File: config.mk
export PLATFORM = ihp-sg13g2
export DESIGN_NAME = itch_rx_arbiter
export DESIGN_NICKNAME = d
export VERILOG_FILES = /design/src/rtl/itch_rx_arbiter.sv
export SDC_FILE = /design/constraint.sdc
export NUM_CORES = 1
export LEC_CHECK = 0
export ABC_AREA = 1
export BUFFER_PORTS_ARGS = -buffer_cell sg13g2_buf_4
export CORE_UTILIZATION = 50
export DETAILED_ROUTE_END_ITERATION = 8
export GPL_ROUTABILITY_DRIVEN = 0
export PLACE_DENSITY = 0.81
export SYNTH_ARGS = -nofsm -noshare
export SYNTH_HDL_FRONTEND = slang
export SYNTH_SLANG_ARGS = --single-unit
File: constraint.sdc
create_clock -name clk -period 1.85 [get_ports clk]
set_input_delay 0.0925 -clock clk [delete_from_list [all_inputs] [get_ports clk]]
set_output_delay 0.0925 -clock clk [all_outputs]
set_load 0.05 [all_outputs]
File: src/rtl/itch_rx_arbiter.sv
// Packet-granular round-robin merge of ITCH feeds A/B with max-length truncation and stats.
// Latency: 1 cycle from accepted beat to pkt_* output; 1 beat/cycle throughput, 0-cycle packet gap.
// Backpressure: rdy is combinational, with no path from pkt_*; the output has no rdy and is never stalled.
module itch_rx_arbiter #(
    parameter int MAX_BEATS = 32,
    parameter int CNT_W     = 16
) (
    input  logic             clk,
    input  logic             rst,
    input  logic [63:0]      rx_data_a,
    input  logic             rx_sof_a,
    input  logic             rx_eof_a,
    input  logic [2:0]       rx_len_a,
    input  logic             rx_vld_a,
    output logic             rx_rdy_a,
    input  logic [63:0]      rx_data_b,
    input  logic             rx_sof_b,
    input  logic             rx_eof_b,
    input  logic [2:0]       rx_len_b,
    input  logic             rx_vld_b,
    output logic             rx_rdy_b,
    output logic [63:0]      pkt_data,
    output logic             pkt_sof,
    output logic             pkt_eof,
    output logic             pkt_vld,
    output logic [2:0]       pkt_len,
    output logic             active_port,
    output logic             busy,
    output logic [CNT_W-1:0] pkt_cnt_a,
    output logic [CNT_W-1:0] pkt_cnt_b,
    output logic [7:0]       trunc_cnt,
    output logic [7:0]       stray_cnt
);
    typedef enum logic [1:0] {IDLE, GRANT, FLUSH} state_t;

    localparam logic [6:0] MAX_B = 7'(MAX_BEATS);

    state_t      state;
    logic        grant;
    logic        last_grant;
    logic [6:0]  beat_cnt;

    logic        cand_a, cand_b, any_cand, win, sel_b, acc;
    logic [63:0] beat_data;
    logic        beat_eof;
    logic [2:0]  beat_len;
    logic [6:0]  beat_next;

    always_comb begin
        cand_a   = rx_vld_a & rx_sof_a;
        cand_b   = rx_vld_b & rx_sof_b;
        any_cand = cand_a | cand_b;
        // On a tie the port that did not win last time goes next.
        win      = (cand_a & cand_b) ? ~last_grant : cand_b;
        rx_rdy_a = 1'b0;
        rx_rdy_b = 1'b0;
        if (rst) begin
            if (state == IDLE) begin
                if (any_cand) begin
                    rx_rdy_a = ~win;
                    rx_rdy_b = win;
                end else begin
                    rx_rdy_a = rx_vld_a;
                    rx_rdy_b = rx_vld_b;
                end
            end else begin
                rx_rdy_a = ~grant;
                rx_rdy_b = grant;
            end
        end
        sel_b     = (state == IDLE) ? win : grant;
        beat_data = sel_b ? rx_data_b : rx_data_a;
        beat_eof  = sel_b ? rx_eof_b : rx_eof_a;
        beat_len  = sel_b ? rx_len_b : rx_len_a;
        acc       = sel_b ? (rx_vld_b & rx_rdy_b) : (rx_vld_a & rx_rdy_a);
        beat_next = beat_cnt + 7'd1;
    end

    assign active_port = grant;
    assign busy        = (state != IDLE);

    always_ff @(posedge clk or negedge rst) begin
        if (!rst) begin
            state      <= IDLE;
            grant      <= 1'b0;
            last_grant <= 1'b1;
            beat_cnt   <= '0;
            pkt_data   <= '0;
            pkt_sof    <= 1'b0;
            pkt_eof    <= 1'b0;
            pkt_vld    <= 1'b0;
            pkt_len    <= '0;
            pkt_cnt_a  <= '0;
            pkt_cnt_b  <= '0;
            trunc_cnt  <= '0;
            stray_cnt  <= '0;
        end else begin
            pkt_vld <= 1'b0;
            case (state)
                IDLE: begin
                    if (any_cand) begin
                        grant      <= win;
                        last_grant <= win;
                        pkt_vld    <= 1'b1;
                        pkt_data   <= beat_data;
                        pkt_sof    <= 1'b1;
                        pkt_eof    <= beat_eof;
                        pkt_len    <= beat_len;
                        if (beat_eof) begin
                            if (sel_b) pkt_cnt_b <= pkt_cnt_b + CNT_W'(1);
                            else       pkt_cnt_a <= pkt_cnt_a + CNT_W'(1);
                        end else begin
                            state    <= GRANT;
                            beat_cnt <= 7'd1;
                        end
                    end else if ((rx_vld_a | rx_vld_b) && stray_cnt != 8'hff) begin
                        stray_cnt <= stray_cnt + 8'd1;
                    end
                end
                GRANT: begin
                    if (acc) begin
                        pkt_vld  <= 1'b1;
                        pkt_data <= beat_data;
                        pkt_sof  <= 1'b0;
                        beat_cnt <= beat_next;
                        if (beat_eof) begin
                            pkt_eof <= 1'b1;
                            pkt_len <= beat_len;
                            state   <= IDLE;
                            if (sel_b) pkt_cnt_b <= pkt_cnt_b + CNT_W'(1);
                            else       pkt_cnt_a <= pkt_cnt_a + CNT_W'(1);
                        end else if (beat_next == MAX_B) begin
                            pkt_eof <= 1'b1;
                            pkt_len <= 3'd7;
                            state   <= FLUSH;
                            if (trunc_cnt != 8'hff) trunc_cnt <= trunc_cnt + 8'd1;
                        end else begin
                            pkt_eof <= 1'b0;
                            pkt_len <= beat_len;
                        end
                    end
                end
                FLUSH: begin
                    if (acc && beat_eof) state <= IDLE;
                end
                default: state <= IDLE;
            endcase
        end
    end
endmodule

==> run metrics <==
Avg Cell Area, Syn=16.22 sq um; num tapcells=0; Max Clock Freq=0.5719 GHz; sequential area share after synthesis=0.5479; worst-path maximum fanout=8; CTS tree=built; Synth warnings=1; initial antenna violation count=0; gr busiest metal=Metal2; top_reg_cell synth=dfrbpq_1; period utilization=0.9452; count of max-cap constraint violations=0; vias in the first global route=6901; Core Area=0.02229 sq mm; Clock Sinks=129; Area Overhead vs Synth=64.28%; die width=186.9 um; pre-CTS setup slack=0.09041 ns; Die Y-Extent=186.9 um; slew at the pin with the worst max-slew slack=0.3251 ns; Cells after Synth=711; Root Driver=buf_8; family with the most delay on the worst path=buffers and inverters; Post-route DRC=0; Slew Limit Fails=0; Die Area=0.03492 sq mm; GRT overflow=0; DRT Wirelength=36120 um; Reg clk slew, reported paths=0.02 ns; first-pass GRT wire length=53140 um; Final Util=0.8501; crit path buf inv count=4; grt Metal3 use=0.1768; Final Cell Area=0.01895 sq mm; port buffer count=263; Worst-Skew Late Latency=0.37 ns; Metal2 Use GR=0.3948; H-Tree Depth=5; Post-DP Area=0.01559 sq mm; CTS Buf Count=49; most used cell, CP=buf_2; Final WS setup=0.1015 ns; Slowest cell on crit path=dlygate4sd3_1; share of post-route cells with drive strength above 1=0.2986; Vias/cell=6.005; Crit path arrival time=1.99 ns; Seq cells post-synth=129; critical path required time=2.09 ns; Iter 0 DRT Violations=472; Nets=1322; final setup fails=0; pins over their fanout limit=1; Hold/Removal Path Class=in2reg; Max-slew headroom=0.8704; WL per Instance=30.63 um; critical path launch point type=flop; Post-Syn Nets=853; Crit. End Element=flop; Final TNS setup=0 ns; HPWL reported at the end of detailed placement=22790 um; largest net degree at the start of global routing=17; Unique masters post-synth=29; Final Non-Filler Cells=1179; Initial Utilization=0.5175; Row Count=39; Setup Skew=0.01187 ns; failing checks=fanout limit; dpl cells=1017; filler cell count=691; GR Util All Layers=0.1383; run status=complete, but fails checks; Fin. Hold Viols=0; Final ANT Viol Nets=0; Clock Path Buffers=3; CP Cell Sequence=nor2_2 > nand3_1 > nand2_2 > buf_2 > buf_2 > buf_2 > nand2b_1 > o21ai_1 > dlygate4sd3_1 > a21oi_1; pwr dens=799.0 mW/mm^2; slowest stage delay, CP=0.41 ns; Metal4 Use GR=0.005903; Post-Synthesis Cell Area=0.01153 sq mm; Top-Level Pins=264; ant diodes=0; clock period minus worst slack=1.749 ns; Total Power=15.14 mW; Peak VDD IR=11.41 mV; Pleak=433.9 nW; hold_ws=0.0003317 ns; routed via count=7080; drt first pass iters=6; Crit Path Class=reg2reg
[cell families after synthesis]
logic type             Yosys count  share of synthesized area
buffers and inverters           75                    0.04987
flip-flops                     129                     0.5479
XOR/XNOR                        39                    0.04908
AND/OR/NAND/NOR                287                     0.2102
AO/OA/AOI/OAI                  181                     0.1430
[layer usage]
layer | vias to the layer above | wire [um]
Metal1 | 3381 | -
Metal2 | 3344 | 20280
Metal3 | 353 | 13320
Metal4 | 2 | 2511
Metal5 | - | 3
[worst min-delay path, cell delays in order]
cell and delay, ns:
buf_4 0.06, o21ai_1 0.12, a21oi_1 0.06
[sequential cells by signal, summed over array words and instances, names as in the netlist]
name,cells
state,2
pkt_eof,1
pkt_sof,1
last_grant,1
trunc_cnt,8
pkt_cnt_a,16
pkt_len,3
beat_cnt,7
pkt_data,64
active_port,1
stray_cnt,8
pkt_vld,1
pkt_cnt_b,16
[cell type report]
cell class,count,area (sq um),area share
Sequential cell,129,6320,0.3335
Timing Repair Buffer,456,6263,0.3306
Multi-Input combinational cell,507,4639,0.2449
Clock buffer,49,1504,0.07938
Inverter,37,215.9,0.01140
Clock inverter,1,5.443,0.0002873
[cells in the mapped netlist, types with 5 or more instances]
cell / n / area (sq um)
buf_2: 20 / 181.4
nor2_2: 6 / 65.32
o21ai_1: 97 / 880.0
nand3_1: 15 / 136.1
nor2b_2: 5 / 63.50
nand2_1: 61 / 442.7
nor2_1: 92 / 667.7
nand2_2: 8 / 87.09
inv_1: 35 / 190.5
xor2_1: 11 / 159.7
nor2b_1: 11 / 99.79
dfrbpq_1: 129 / 6320
a21oi_1: 82 / 743.9
buf_1: 14 / 101.6
nor3_1: 6 / 54.43
xnor2_1: 28 / 406.4
nand2b_1: 68 / 616.9
[timing repair]
action                                 4_1_cts  5_1_grt
resized for setup                            0       10
endpoints found under the hold margin       60        0
hold buffers                               109        0
setup buffers                                0        3
setup endpoints to repair                    0       69
[power breakdown]
part	total, mW	internal (mW)	switching (mW)
Sequential	5.58	5.12	0.459
Clock	3.63	2.56	1.07
Combinational	5.93	2.21	3.72
Total	15.1	9.89	5.25
[final timing paths]
check | startpoint | end | slack (ns) | cells past startpoint
max | state[1] | pkt_data[0] | 0.10 | 10
min | rx_data_a[2] | pkt_data[2] | 0.0003 | 3
max reg2reg | state[1] | pkt_data[0] | 0.10 | 10
min reg2reg | pkt_cnt_b[15] | pkt_cnt_b[15] | 0.29 | 1
max in group asynchronous | rst | state[1] | 0.35 | 7
min in group asynchronous | rst | last_grant | 0.33 | 2
[placed cells by master (no fill, tap or decap), drive strengths merged, types with 16 or more instances in the layout]
cell	n
buf	396
dfrbpq	129
dlygate4sd3	109
nor2	98
o21ai	97
a21oi	82
nand2	69
nand2b	68
inv	38
xnor2	28
nor2b	16
Note: power is estimated with default switching activity, not from simulation.
